[src/rtl/interval_timer_arbiter_pkg.sv]
// interval_timer_arbiter_pkg: shared state encoding and default sizing for the interval timer arbiter.
package interval_timer_arbiter_pkg;
   typedef enum logic [1:0] {S_IDLE = 2'd0, S_RUN = 2'd1, S_DONE = 2'd2} state_e;
   localparam int DEF_NREQ    = 4;
   localparam int DEF_PRE_W   = 14;
   localparam int DEF_PRE_DIV = 10000;
   localparam int DEF_CNT_W   = 14;
endpackage

[src/rtl/interval_timer_arbiter_if.sv]
// interval_timer_arbiter_if: request/grant bundle between requesters (master) and the arbiter (slave).
interface interval_timer_arbiter_if
   import interval_timer_arbiter_pkg::*;
#(
   parameter int NREQ  = DEF_NREQ,
   parameter int CNT_W = DEF_CNT_W
);
   logic [NREQ-1:0]       req;
   logic [NREQ*CNT_W-1:0] len;
   logic [NREQ-1:0]       gnt;
   logic [NREQ-1:0]       done;
   logic                  busy;
   logic                  tick;
   modport master (output req, len, input gnt, done, busy, tick);
   modport slave  (input req, len, output gnt, done, busy, tick);
endinterface

[src/rtl/interval_timer_arbiter_tick_prescaler.sv]
// tick_prescaler: divides clk by PRE_DIV into a one-cycle tick while enabled; clr restarts the phase.
module tick_prescaler
   import interval_timer_arbiter_pkg::*;
#(
   parameter int PRE_W   = DEF_PRE_W,
   parameter int PRE_DIV = DEF_PRE_DIV
) (
   input  logic clk,
   input  logic rst,
   input  logic clr_i,
   input  logic en_i,
   output logic tick_o
);
   logic [PRE_W-1:0] cnt_q, cnt_d;
   assign tick_o = en_i && (cnt_q == PRE_W'(PRE_DIV - 1));
   assign cnt_d  = (clr_i || tick_o) ? '0 : en_i ? cnt_q + 1'b1 : cnt_q;
   always_ff @(posedge clk or posedge rst) begin
      if (rst) cnt_q <= '0;
      else     cnt_q <= cnt_d;
   end
endmodule

[src/rtl/interval_timer_arbiter.sv]
// interval_timer_arbiter: round-robin grants of one shared prescaler; each grant times len ticks.
module interval_timer_arbiter
   import interval_timer_arbiter_pkg::*;
#(
   parameter int NREQ    = DEF_NREQ,
   parameter int PRE_W   = DEF_PRE_W,
   parameter int PRE_DIV = DEF_PRE_DIV,
   parameter int CNT_W   = DEF_CNT_W
) (
   input logic clk,
   input logic rst,
   interval_timer_arbiter_if.slave bus
);
   localparam int RW = $clog2(NREQ);
   state_e          state_q;
   logic [NREQ-1:0] gnt_q;
   logic [RW-1:0]   rr_q, rr_d, win, idx;
   logic [CNT_W-1:0] left_q;
   logic            tick;
   // Descending scan so the first requester at or after rr_q wins.
   always_comb begin
      win = '0;
      idx = '0;
      for (int i = NREQ - 1; i >= 0; i--) begin
         idx = RW'((int'(rr_q) + i) % NREQ);
         if (bus.req[idx]) win = idx;
      end
   end
   assign rr_d = (win == RW'(NREQ - 1)) ? '0 : win + 1'b1;
   tick_prescaler #(.PRE_W(PRE_W), .PRE_DIV(PRE_DIV)) u_pre (
      .clk    (clk),
      .rst    (rst),
      .clr_i  (state_q != S_RUN),
      .en_i   (state_q == S_RUN),
      .tick_o (tick)
   );
   // Abort is tested before the final tick so a dropped request never sees done.
   always_ff @(posedge clk or posedge rst) begin
      if (rst) begin
         state_q <= S_IDLE;
         gnt_q   <= '0;
         rr_q    <= '0;
         left_q  <= '0;
      end else begin
         case (state_q)
            S_IDLE: if (|bus.req) begin
               state_q <= S_RUN;
               gnt_q   <= {{(NREQ-1){1'b0}}, 1'b1} << win;
               left_q  <= bus.len[win*CNT_W +: CNT_W];
               rr_q    <= rr_d;
            end
            S_RUN: if (!(|(bus.req & gnt_q))) begin
               state_q <= S_IDLE;
               gnt_q   <= '0;
               left_q  <= '0;
            end else if (left_q == '0) begin
               state_q <= S_DONE;
            end else if (tick) begin
               left_q <= left_q - 1'b1;
               if (left_q == CNT_W'(1)) state_q <= S_DONE;
            end
            default: begin
               state_q <= S_IDLE;
               gnt_q   <= '0;
            end
         endcase
      end
   end
   assign bus.gnt  = gnt_q;
   assign bus.done = gnt_q & {NREQ{state_q == S_DONE}};
   assign bus.busy = state_q != S_IDLE;
   assign bus.tick = tick;
endmodule
[src/flat_wrapper.sv]
// flat-port wrapper written by rule: the top's interface ports become plain ports
module interval_timer_arbiter_flat import interval_timer_arbiter_pkg::*;
#(
   parameter int NREQ    = DEF_NREQ,
   parameter int PRE_W   = DEF_PRE_W,
   parameter int PRE_DIV = DEF_PRE_DIV,
   parameter int CNT_W   = DEF_CNT_W
)
  (clk, rst, bus_req, bus_len, bus_gnt, bus_done, bus_busy, bus_tick);
  interval_timer_arbiter_if #(.NREQ(NREQ), .CNT_W(CNT_W)) bus_i ();
  input logic clk;
  input logic rst;
  input wire logic [$bits(bus_i.req)-1:0] bus_req;
  input wire logic [$bits(bus_i.len)-1:0] bus_len;
  output wire logic [$bits(bus_i.gnt)-1:0] bus_gnt;
  output wire logic [$bits(bus_i.done)-1:0] bus_done;
  output wire logic [$bits(bus_i.busy)-1:0] bus_busy;
  output wire logic [$bits(bus_i.tick)-1:0] bus_tick;
  assign bus_i.req = bus_req;
  assign bus_i.len = bus_len;
  assign bus_gnt = bus_i.gnt;
  assign bus_done = bus_i.done;
  assign bus_busy = bus_i.busy;
  assign bus_tick = bus_i.tick;
  interval_timer_arbiter #(.NREQ(NREQ), .PRE_W(PRE_W), .PRE_DIV(PRE_DIV), .CNT_W(CNT_W)) u_core (.clk(clk), .rst(rst), .bus(bus_i));
endmodule
[config.mk]
export PLATFORM = asap7
export DESIGN_NAME = interval_timer_arbiter_flat
export DESIGN_NICKNAME = d
export VERILOG_FILES = /design/src/rtl/interval_timer_arbiter_pkg.sv /design/src/rtl/interval_timer_arbiter_if.sv /design/src/rtl/interval_timer_arbiter_tick_prescaler.sv /design/src/rtl/interval_timer_arbiter.sv /design/src/flat_wrapper.sv
export SDC_FILE = /design/constraint.sdc
export NUM_CORES = 1
export LEC_CHECK = 0
export ABC_AREA = 1
export BUFFER_PORTS_ARGS = -buffer_cell BUFx2_ASAP7_75t_R
export CORE_MARGIN = 2.5
export CORE_UTILIZATION = 61
export CORNER = TC
export DETAILED_ROUTE_END_ITERATION = 8
export PLACE_DENSITY_LB_ADDON = 0.08
export SLEW_MARGIN = 20
export SYNTH_ARGS = -nofsm -noshare
export SYNTH_HDL_FRONTEND = slang
export SYNTH_SLANG_ARGS = --single-unit
[constraint.sdc]
# times in ps, capacitances in fF
create_clock -name clk -period 520 [get_ports clk]
set_clock_uncertainty 10 [all_clocks]
set_input_delay 52 -clock clk [delete_from_list [all_inputs] [get_ports clk]]
set_output_delay 52 -clock clk [all_outputs]
set_load 5 [all_outputs]
After elaboration in Yosys (flattened, before gate mapping) --
Index checks and enable logic that the tools add are counted.
Storage, ports and cells: register bits after elaboration 36, input bits 62, output and inout bits 10, word-level logic and storage cells 74
Cells by class: bitwise logic cells 2, magnitude comparators 4, $mul 1, equality and inequality tests 12, add/sub/neg operators 6, mux-type cells 29, shift operators 2, reductions and logical operators 13
Operators by type and width (count):
- 14-bit two-way mux | 6
- 56-bit by 7-bit indexed part select with 14-bit output | 1
- 14-bit one-hot mux with 2 select lines | 1
- 2-bit two-way mux | 10
- 14-bit by 1-bit adder with 14-bit output (second input constant) | 1
- 14-bit by 1-bit == test with 1-bit output (second input constant) | 1
- 14-bit == test (second input constant) | 1
- 14-bit zero test | 1
- 14-bit by 1-bit subtractor with 14-bit output (second input constant) | 1
- 2-bit by 3-bit less-than comparator with 1-bit output (second input constant) | 4
- 4-bit AND | 2
- 1-bit binary-select mux with 2-bit select | 4
- 4-bit two-way mux | 2
- 4-bit != test (second input constant) | 2
- 4-bit one-hot mux with 2 select lines | 1
- 4-bit OR reduction | 2
- 3-bit != test (second input constant) | 2
- 2-bit nonzero test | 3
- 2-bit by 3-bit multiplier with 5-bit output (second input constant) | 1
- 2-bit by 1-bit adder with 2-bit output (second input constant) | 2
- 2-bit adder (second input constant) | 2
- 2-bit == test (second input constant) | 2
- 1-bit two-way mux | 4
- 2-bit by 1-bit != test with 1-bit output (second input constant) | 2
- 10 further kinds | 11

Depth between registers and ports, before layout --
Gate-level depths: netlist of the first run.
depth in word-level cells 11, mapped depth 13

Modules after synthesis --
Synthesis of the first run repeated with hierarchy kept, for this count alone.
Second synthesis, totals: cell total of the unflattened synthesis 426, area, all modules 54.077 um^2
By module, submodules not included:
- interval_timer_arbiter | area each 40.182 um^2, cells an instance 324, sequential area each 8.340 um^2, instances 1
- tick_prescaler | area each 13.895 um^2, cells an instance 102, sequential area each 5.307 um^2, instances 1

Worst setup path after synthesis of the first run --
No wires, ideal clock.
path kind register to register, from reg u_core.rr_q[0], to reg u_core.left_q[9], arrival 321.8 ps, setup slack 165.2 ps, clock period less this slack 354.8 ps, cell stages (with the launch flop) 13, data required time 487.0 ps, cells stage by stage DFFASRHQNx1 -> BUFx6f -> AND2x2 -> OAI21x1 -> NAND2x2 -> OAI21x1 -> NAND2x1 -> OAI21x1 -> BUFx6f -> NAND2x1 -> AOI21x1 -> OAI21x1 -> AOI21x1
Between the ends: cells in the longest elaborated chain, start to end 11, elaborated cells between the ends (all ways) 19, classes of those cells add/sub (3); mul (1); shift (1); mux (14)
Ends and longest elaborated chain:
- start, declared | RTL line interval_timer_arbiter.sv:17 | logic [RW-1:0] rr_q, rr_d, win, idx;
- start signal, assigned | RTL line interval_timer_arbiter.sv:50 | rr_q <= rr_d;
- 2-bit adder | RTL line interval_timer_arbiter.sv:25 | idx = RW'((int'(rr_q) + i) % NREQ);
- 1-bit binary-select mux with 2-bit select | RTL line interval_timer_arbiter.sv:26 | if (bus.req[idx]) win = idx;
- 1-bit two-way mux (implied by the code) | RTL line interval_timer_arbiter.sv:26
- 2-bit two-way mux (3 in a row) | RTL line interval_timer_arbiter.sv:26
- 2-bit two-way mux (*) | RTL line interval_timer_arbiter.sv:26
- 2-bit by 3-bit multiplier with 5-bit output (*) | RTL line interval_timer_arbiter.sv:49 | left_q <= bus.len[win*CNT_W +: CNT_W];
- 56-bit by 7-bit indexed part select with 14-bit output (*) | RTL line interval_timer_arbiter.sv:49
- 14-bit two-way mux (*) | RTL line interval_timer_arbiter.sv:46 | S_IDLE: if (|bus.req) begin
- 14-bit one-hot mux with 2 select lines (*) | RTL line interval_timer_arbiter.sv:45 | case (state_q)
- end signal, assigned | RTL line interval_timer_arbiter.sv:49
- end signal, assigned | RTL line interval_timer_arbiter.sv:59 | left_q <= left_q - 1'b1;
- end, declared | RTL line interval_timer_arbiter.sv:18 | logic [CNT_W-1:0] left_q;
Every way passes the cells marked *; elsewhere a longest branch is shown, timed or not. The select of a mux whose other input is x is not followed. A chain may end at the register's enable or synchronous reset.

Final worst setup path of the first run --
from reg u_core.rr_q[0], to reg u_core.left_q[0]
Same word-level chain as after synthesis.

==> metrics, run 1 <==
max-capacitance violation count=0; routed wl M3=502 µm; final instance area=56.1 µm²; crit path capture type=flop; PostCTS Resize Cnt=0; Inst Count DP=554; final count of negative-setup-slack endpoints=0; dpl cell area=55.3 µm²; I/O pin cnt=72; library cells used by synthesis=30; Via density=6.80; worst path required time=545 ps; # port buffers=71; arrival time worst endpoint=467 ps; Slew HR=47.0%; fmax=2260 MHz; worst slew pin tran=170 ps; num rows=32; mapped cell area=48.3 µm²; Post-CTS Setup Inserts=0; worst hold margin=11.3 ps; largest net degree at the start of global routing=37; Static Leak=0.0394 µW; CTS Hold Bufs=0; pwr dens=14,700 nW/µm²; synthesis-to-layout area growth=16.2%; vias in the first global route=3,524; post-route insts no fill=562; warnings from Yosys=1; share of layout cells above drive strength 1=28.1%; RSZ-0062 raised after global routing=no; worst vdd ir=7.15 mV; number of synthesized register bits=36; HP Class=in -> async; routed vias=3,824; GPL Wtd Cong=0.580; Crit Path Category=reg -> reg; die width=13.9 µm; Seq/Total Area, Yosys=28.3%; Syn Inst Count=397; Tcrit/Tclk final=84.9%; die footprint=193 µm²; final slew viol count=0; TritonCTS clock tree=built; clock slew at reported path FFs=38 ps; fin crit period=442 ps; TritonRoute pass-1 iters=4; GRT Util Overall=6.88%; Final nets=559; H-tree lvl count=2; grt total ovfl=0; M4 wire len=124 µm; Die H=13.9 µm; Crit Path Max Fanout=28; residual DRC count=0; clk buf depth=2; DP Wirelength=901 µm; status=finished clean; Routed WL=1.12 mm; Final Hold Viols=0; clock tree root buffer cell=BUFx2; clock tree sinks=36; first-pass GRT wire length=1.78 mm; DR WL/cell=1.99 µm; initial drt markers=77; antenna viol nets, final=0; initial core utilization=63.1%; antenna diode count=0; clock buffer count from CTS=5; Core Footprint=76.5 µm²; Syn Area/Cell=0.122 µm²; WL M2=437 µm; Sum Neg Setup Slack=0 ps; Worst-Skew Late Latency=54 ps; Critical Path Start Type=flop
-- cell families (layout without fill, tap and decap cells) --
logic type / count (synthesis) / after routing / share of synthesized area (%)
buffers and inverters: 62 / 128 / 8.46
AO/OA/AOI/OAI: 149 / 149 / 34.7
XOR/XNOR: 2 / 2 / 0.695
flip-flops: 36 / 36 / 28.3
other: 1 / 36 / 0.0906
AND/OR/NAND/NOR: 147 / 147 / 27.8
-- placed cells by master (no fill, tap or decap) --
master,synthesis,layout
AND2x2,14,14
AND3x1,29,29
AND4x1,4,4
AND5x1,1,1
AO21x1,13,13
AO22x1,3,3
AO32x1,4,4
AOI211x1,1,1
AOI21x1,53,53
BUFx10,0,1
BUFx2,7,76
BUFx3,2,6
BUFx6f,7,1
DFFASRHQNx1,36,36
INVx1,38,38
INVx2,3,3
INVx3,1,2
INVx4,0,1
NAND2x1,51,51
NAND2x2,5,5
NAND3x1,1,1
NOR2x1,35,35
NOR2x2,2,2
OA21x2,25,25
OAI21x1,50,50
OR2x2,3,3
OR3x1,2,2
TIEHIx1,1,36
XNOR2x1,1,1
XOR2x2,1,1
-- report_power, final --
group | switching [µW] | internal (µW)
Combinational | 408 | 225
Sequential | 35.5 | 105
Clock | 29.8 | 19.6
-- stage by stage --
step                      util [%]  total power (µW)  worst slack (ps)
after floorplan                  -               740               165
after global placement        72.3               766              96.1
after detailed placement      72.3               774              86.4
after CTS                     73.3               823              83.4
after global routing          73.3               859              62.5
final                         73.3               823              78.5
-- registers in the layout, summed over array words and instances, names as in the netlist --
register and cells:
u_core.bus.gnt 4, u_core.state_q 2, u_core.rr_q 2, u_core.u_pre.cnt_q 14
u_core.left_q 14
-- synth_stat cells --
library cell | instances | area (µm²)
AOI211x1 | 1 | 0.175
NOR2x1 | 35 | 3.06
BUFx6f | 7 | 1.02
AND4x1 | 4 | 0.408
AND2x2 | 14 | 1.22
AND3x1 | 29 | 2.54
OR3x1 | 2 | 0.175
BUFx4f | 3 | 0.350
XNOR2x1 | 1 | 0.175
NAND2x1 | 51 | 4.46
AND5x1 | 1 | 0.117
BUFx2 | 7 | 0.510
XOR2x2 | 1 | 0.160
DFFASRHQNx1 | 36 | 13.6
AOI21x1 | 53 | 6.18
AO32x1 | 4 | 0.467
OA21x2 | 25 | 2.55
BUFx5 | 1 | 0.117
AO22x1 | 3 | 0.394
TIEHIx1 | 1 | 0.0437
INVx2 | 3 | 0.175
NAND3x1 | 1 | 0.160
BUFx3 | 2 | 0.175
INVx1 | 38 | 1.66
AO21x1 | 13 | 1.14
NAND2x2 | 5 | 0.729
INVx3 | 1 | 0.0729
OAI21x1 | 50 | 5.83
NOR2x2 | 2 | 0.292
OR2x2 | 3 | 0.262
-- path summary, 6_finish.rpt --
kind | from | endpoint | slack, ps | depth (start not counted)
hold reg to reg | u_core.u_pre.cnt_q[10] | u_core.u_pre.cnt_q[10] | 47 | 1
setup reg to reg | u_core.rr_q[0] | u_core.left_q[0] | 78 | 11
max in group asynchronous | rst | u_core.bus.gnt[2] | 446 | 3
min in group clk | bus_len[30] | u_core.left_q[2] | 22 | 5
setup / recovery | u_core.rr_q[0] | u_core.left_q[0] | 78 | 11
hold / removal | rst | u_core.bus.gnt[0] | 11 | 3
-- critical path: stages, from the launching register on --
cell and delay [ps]:
DFFASRHQNx1 116, INVx2 41, NAND2x1 30, AO21x1 30, AND2x2 30, INVx1 13
AOI21x1 13, BUFx3 55, OAI21x1 21, AOI21x1 22, OAI21x1 14, AOI21x1 18
-- per-layer routing --
metal / vias up / global-route usage (%) / share of wire [%]
M1: 1493 / - / -
M2: 2036 / 16.7 / 39
M3: 247 / 12.5 / 45
M4: 48 / 2.24 / 11
M5: 0 / 2.09 / 4.9
M6: 0 / 0 / 0
M7: - / 0 / 0
-- cell type report --
cell class | instances | area (µm²)
inverters | 42 | 1.91
repair buffers | 78 | 5.85
clock inverters | 2 | 0.160
well taps | 64 | 1.87
clock buffers | 6 | 0.569
tie cells | 36 | 1.57
fillers | 473 | 20.4
multi-input cells | 298 | 30.5
flip-flops and latches | 36 | 13.6
Note: power is estimated with default switching activity, not from simulation.
==> run 2: changes to the inputs <==
Settings changed: ABC_AREA 1 to 0, CORE_UTILIZATION 61 to 50.
Clock period 520 ps to 360 ps, I/O delays scaled along.
==> run 2 against run 1 <==
Die area increased by 4.1%. Largest power group unchanged. Wire length shrank 5.0%. Critical path depth shrank 4. First-iteration DRC count increased by 130%. Count of clock-buffer cells in the layout grew 1. Highest routed layer unchanged.
==> metrics, run 2 <==
GRT Util Overall=6.32% (was 6.88%); Yosys top cell by area=DFFASRHQNx1 (unchanged); worst path required time=385 ps (was 545 ps); clock tree root buffer cell=BUFx2 (unchanged); synth top area cells=DFFASRHQNx1 (32%), OA211x2 (8.6%), AOI21x1 (6.9%) (was DFFASRHQNx1 (28%), AOI21x1 (13%), OAI21x1 (12%)); Routed WL=1.06 mm (was 1.12 mm); library cells used by synthesis=34 (was 30); share of layout cells above drive strength 1=44.0% (was 28.1%); GPL Wtd Cong=0.569 (was 0.580); Critical Path Start Type=flop (unchanged); critical path startpoint=u_core.rr_q[1] (was u_core.rr_q[0]); pwr dens=15,600 nW/µm² (was 14,700 nW/µm²); commonest cells after routing, fill and taps aside=BUFx2 (77), DFFASRHQNx1 (36), TIEHIx1 (36), OA211x2 (31) (was BUFx2 (76), AOI21x1 (53), NAND2x1 (51), OAI21x1 (50), INVx1 (38)); # fillers=486 (was 473); first-pass GRT wire length=1.65 mm (was 1.78 mm); post-synth top area share=32.4% (was 28.3%); Worst-Skew Late Latency=55 ps (was 54 ps); RSZ-0062 raised after global routing=no (unchanged); mapped cell area=42.1 µm² (was 48.3 µm²); Synth async-reset ratio=100% (unchanged); worst vdd ir=5.46 mV (was 7.15 mV); Commonest cells post-synth=DFFASRHQNx1 (36), OA211x2 (31), AOI21x1 (25) (was AOI21x1 (53), NAND2x1 (51), OAI21x1 (50)); fin crit period=347 ps (was 442 ps); main combinational cell family by area after synthesis=compound AO/OA/AOI/OAI gates (unchanged); TritonRoute pass-1 iters=4 (unchanged); Compound-Gate Fraction of Synth Area=39.1% (was 34.7%); routed vias=3,543 (was 3,824); final count of negative-setup-slack endpoints=0 (unchanged); Syn Inst Count=309 (was 397); initial core utilization=51.8% (was 63.1%); HP Class=in -> async (unchanged); xor/xnor share of the synthesized area=1.52% (was 0.695%); clock buffer count from CTS=5 (unchanged); largest net degree at the start of global routing=37 (unchanged); DP Wirelength=845 µm (was 901 µm); die footprint=201 µm² (was 193 µm²); initial drt markers=174 (was 77); residual DRC count=0 (unchanged); die width=14.2 µm (was 13.9 µm); worst reg2reg path depth=7 (was 11); Final nets=486 (was 559); Post-CTS Setup Inserts=0 (unchanged); final slew viol count=0 (unchanged); adder-cell area share of the yosys netlist=0% (unchanged); dpl cell area=51.3 µm² (was 55.3 µm²); most common cell after layout, fill and taps aside=BUFx2 (unchanged); TritonCTS clock tree=built (unchanged); Syn Area/Cell=0.136 µm² (was 0.122 µm²); antenna diode count=0 (unchanged); Slew HR=59.5% (was 47.0%); Final Hold Viols=0 (unchanged); status=finished clean (unchanged); DR WL/cell=2.17 µm (was 1.99 µm); Crit Path Max Fanout=17 (was 28); final instance area=52.0 µm² (was 56.1 µm²); Sum Neg Setup Slack=0 ps (unchanged); clock tree sinks=36 (unchanged); num rows=33 (was 32); clk buf depth=2 (unchanged); PostCTS Resize Cnt=0 (unchanged); Final Power=813 µW (was 823 µW); Tcrit/Tclk final=96.5% (was 84.9%); Seq/Total Area, Yosys=32.4% (was 28.3%); H-tree lvl count=2 (unchanged); Via density=7.22 (was 6.80); Simple-Gate Fraction of Synth Area=20.1% (was 27.8%); Die H=14.2 µm (was 13.9 µm); I/O pin cnt=72 (unchanged); warnings from Yosys=1 (unchanged); max-capacitance violation count=0 (unchanged); antenna viol nets, final=0 (unchanged); fmax=2880 MHz (was 2260 MHz); # port buffers=71 (unchanged); clock slew at reported path FFs=39 ps (was 38 ps); grt total ovfl=0 (unchanged); number of synthesized register bits=36 (unchanged); vias in the first global route=3,237 (was 3,524); Static Leak=0.0369 µW (was 0.0394 µW); crit path capture type=flop (unchanged); count leader, synth=DFFASRHQNx1 (was AOI21x1); worst r2r src=u_core.rr_q[1] (was u_core.rr_q[0]); Core Footprint=81.3 µm² (was 76.5 µm²); worst slew pin tran=130 ps (was 170 ps); Main synth FF type=DFFASRHQNx1 (unchanged); CTS Hold Bufs=0 (unchanged); R2R Setup Slk=13 ps (was 78 ps); arrival time worst endpoint=373 ps (was 467 ps); synthesis-to-layout area growth=23.5% (was 16.2%); Crit Path Category=reg -> reg (unchanged); r2r endpoint=u_core.left_q[2] (was u_core.left_q[0])
==> run 2: cell count changes after synthesis, sizes merged, moves of 20 or more <==
| cell | delta |
|---|---|
| AOI21 | -28 |
| OAI21 | -41 |
| OA211 | +31 |
| NOR2 | -35 |
| INV | -20 |
| NAND2 | -42 |
==> run 2: logic make-up after synthesis <==
| family | after synthesis |
|---|---|
| other cells | 1 |
| compound gates | 130 |
| xor+xnor | 4 |
| flops | 36 |
| simple gates | 91 |
| buf+inv | 47 |
==> run 2: worst max path at each step <==
stage / endpoint / slack, ps / cells after the start
4_1_cts: u_core.left_q[6] / 15 / 7
2_1_floorplan: u_core.u_pre.cnt_q[13] / 16 / 6
3_5_place_dp: u_core.left_q[6] / 19 / 7
5_1_grt: u_core.left_q[6] / 2 / 7
3_3_place_gp: u_core.u_pre.cnt_q[13] / 23 / 7
6_report: u_core.left_q[2] / 13 / 7
==> run 2: metrics by stage <==
step | instances | hold slack (ps) | worst slack (ps) | utilization [%]
after detailed placement | 483 | 53.1 | 19.2 | 63.1
after CTS | 491 | 4.87 | 15.2 | 64.0
after floorplan | 344 | 50.0 | 15.9 | -
after global placement | 483 | 52.4 | 23.3 | 63.1
after global routing | 491 | 6.68 | 1.54 | 64.0
final | 491 | 0.691 | 12.7 | 64.0
==> run 2: critical path, stage by stage, from the launching register on <==
cell	delay [ps]
DFFASRHQNx1	82
AND2x2	32
AO21x1	25
AOI221x1	55
BUFx6f	44
AOI211x1	20
AOI21x1	23
AO221x1	30
==> run 2: layout make-up <==
cell class | instances | area (µm²) | area share, %
Sequential cell | 36 | 13.6 | 26.2
Multi-Input combinational cell | 225 | 25.6 | 49.1
Clock buffer | 7 | 0.612 | 1.18
Tie cell | 36 | 1.57 | 3.03
Clock inverter | 1 | 0.0875 | 0.168
Timing Repair Buffer | 98 | 7.65 | 14.7
Tap cell | 66 | 1.92 | 3.70
Inverter | 22 | 0.962 | 1.85
==> run 2: power by group <==
part / switching [µW] / internal [µW] / total (µW)
logic: 304 / 258 / 562
registers: 32.0 / 151 / 183
clock network: 40.7 / 27.5 / 68.1
total: 377 / 436 / 813
==> run 2: routing by layer <==
metal  routed length, µm  up-vias  GRT usage [%]
M6                     0        0              0
M3                   460      215           10.8
M7                     0        -              0
M4                   161       52           4.33
M2                   379     1912           13.7
M1                     -     1364              -
M5                    64        0           2.42
==> run 3: changes to the inputs <==
--- a/config.mk
+++ b/config.mk
@@ -9,5 +9,5 @@
 export BUFFER_PORTS_ARGS = -buffer_cell BUFx2_ASAP7_75t_R
 export CORE_MARGIN = 2.5
-export CORE_UTILIZATION = 50
+export CORE_UTILIZATION = 35
 export CORNER = TC
 export DETAILED_ROUTE_END_ITERATION = 8
==> constraint.sdc (replaced) <==
# times in ps, capacitances in fF
create_clock -name clk -period 360 [get_ports clk]
set_clock_uncertainty 10 [all_clocks]
set_input_delay 54 -clock clk [delete_from_list [all_inputs] [get_ports clk]]
set_output_delay 54 -clock clk [all_outputs]
set_load 5 [all_outputs]
==> run 3 against run 2 <==
Combinational power rose by 4.1%. Final area rose by 2.0%. Register-to-register slack improved by 8 ps. Setup slack improved by 8.0 ps. Via count rose by 0.51%. Sequential share of layout area fell by 0.50 points. Count of clock-buffer cells in the layout did not move. Largest cell class unchanged.
==> metrics, run 3 (synthesis gave the netlist of run 2 again) <==
antenna viol nets, final=0 (unchanged); Crit Path Category=reg -> reg (unchanged); routed vias=3,561 (was 3,543); M4 wire len=165 µm (was 161 µm); pwr dens=16,000 nW/µm² (was 15,600 nW/µm²); Die H=16.0 µm (was 14.2 µm); Static Leak=0.0379 µW (was 0.0369 µW); antenna diode count=0 (unchanged); num rows=39 (was 33); DR WL/cell=2.24 µm (was 2.17 µm); I/O pin cnt=72 (unchanged); Sum Neg Setup Slack=0 ps (unchanged); Final Power=847 µW (was 813 µW); fmax=2950 MHz (was 2880 MHz); post-place setup slack=15.2 ps (was 19.2 ps); largest net degree at the start of global routing=37 (unchanged); clk buf depth=2 (unchanged); most common cell after layout, fill and taps aside=BUFx2 (unchanged); vias in the first global route=3,312 (was 3,237); fin crit period=339 ps (was 347 ps); status=finished clean (unchanged); WL M2=414 µm (was 379 µm); Final nets=491 (was 486); Final Worst Setup Slack=20.7 ps (was 12.7 ps); die width=16.0 µm (was 14.2 µm); max-capacitance violation count=0 (unchanged); multi-input logic area=25.6 µm² (about the same); Slew HR=60.7% (was 59.5%); PostCTS Resize Cnt=0 (unchanged); residual DRC count=0 (unchanged); worst slew pin tran=126 ps (was 130 ps); CTS Hold Bufs=0 (unchanged); FF/Latch Area=13.6 µm² (unchanged); # port buffers=71 (unchanged); Routed WL=1.14 mm (was 1.06 mm); Via density=7.01 (was 7.22); Post-CTS Setup Inserts=0 (unchanged); worst path required time=390 ps (was 385 ps); first-pass GRT wire length=1.73 mm (was 1.65 mm); clock tree sinks=36 (unchanged); crit path capture type=flop (unchanged); Core Footprint=115 µm² (was 81.3 µm²); arrival time worst endpoint=369 ps (was 373 ps); Critical Path Start Type=flop (unchanged); initial drt markers=94 (was 174); share of layout cells above drive strength 1=44.9% (was 44.0%); GRT Util Overall=5.22% (was 6.32%); Tcrit/Tclk final=94.3% (was 96.5%); Crit Path Max Fanout=5 (was 17); critical path startpoint=u_core.u_pre.cnt_q[0] (was u_core.rr_q[1]); grt total ovfl=0 (unchanged); GPL Wtd Cong=0.555 (was 0.569); worst hold margin=14.9 ps (was 0.691 ps); # fillers=652 (was 486); clock slew at reported path FFs=24 ps (was 39 ps); Worst-Skew Late Latency=57 ps (was 55 ps); TritonRoute pass-1 iters=4 (unchanged); HP Class=in -> async (unchanged); routed wl M3=477 µm (was 460 µm); H-tree lvl count=2 (unchanged); R2R Setup Slk=21 ps (was 13 ps); TritonCTS clock tree=built (unchanged); RSZ-0062 raised after global routing=no (unchanged); worst r2r src=u_core.u_pre.cnt_q[0] (was u_core.rr_q[1]); Final Hold Viols=0 (unchanged); synthesis-to-layout area growth=26.0% (was 23.5%); final slew viol count=0 (unchanged); DP Wirelength=909 µm (was 845 µm); clock buffer count from CTS=5 (unchanged); die footprint=255 µm² (was 201 µm²); clock tree root buffer cell=BUFx4 (was BUFx2); final core utilization=46.2% (was 64.0%); initial core utilization=36.7% (was 51.8%); worst vdd ir=5.07 mV (was 5.46 mV); final count of negative-setup-slack endpoints=0 (unchanged); commonest cells after routing, fill and taps aside=BUFx2 (72), DFFASRHQNx1 (36), TIEHIx1 (36), OA211x2 (31), BUFx3 (29) (was BUFx2 (77), DFFASRHQNx1 (36), TIEHIx1 (36), OA211x2 (31))
## run 3: changes by cell type in the layout (fill, tap and decap cells not counted)
cell / delta
AO22x1: -1
AO22x2: +1
BUFx10: +1
BUFx2: -5
BUFx3: +4
BUFx4: +5
BUFx6f: +1
BUFx8: -1
INVx3: +1
INVx4: -1
## run 3: path summary, 6_finish.rpt
kind | endpoint | cells past startpoint
worst min-delay path | u_core.rr_q[0] | 3
worst max-delay path | u_core.u_pre.cnt_q[13] | 7
worst max register to register | u_core.u_pre.cnt_q[13] | 7
min in group clk | u_core.left_q[13] | 4
max in group asynchronous | u_core.left_q[5] | 3
worst min register to register | u_core.left_q[9] | 2
## run 3: routing by layer
layer / vias to the layer above / global-route usage (%)
M1: 1374 / -
M2: 1947 / 10.7
M3: 173 / 8.78
M4: 61 / 3.71
M5: 6 / 2.72
M6: 0 / 0
M7: - / 0
## run 3: where the power goes
group | leakage [µW] | switching [µW] | total [µW] | internal [µW]
sequential | 0.00562 | 28.4 | 180 | 152
clock | 0.00105 | 40.7 | 81.3 | 40.5
combinational | 0.0312 | 314 | 585 | 271
## run 3: critical path, stage by stage (launching register included)
cell and delay [ps]:
DFFASRHQNx1 62, BUFx3 28, OR5x1 52, OR5x1 54, OR3x1 39, OR2x2 34
OAI21x1 14, AND3x2 28
## run 3: metrics by stage
| stage | cells | area, µm² |
|---|---|---|
| 3_5_place_dp | 500 | 52.2 |
| 4_1_cts | 508 | 53.0 |
| 3_3_place_gp | 500 | 52.2 |
| 5_1_grt | 508 | 53.0 |
| 2_1_floorplan | 344 | 43.6 |
| 6_report | 508 | 53.0 |
## run 3: layout make-up
class | instances | area share [%]
clock buffer | 7 | 1.48
clock inverter | 1 | 0.137
inverter | 22 | 1.81
multi-input combinational | 225 | 48.2
sequential | 36 | 25.7
tap | 78 | 4.29
tie | 36 | 2.97
timing repair buffer | 103 | 15.4
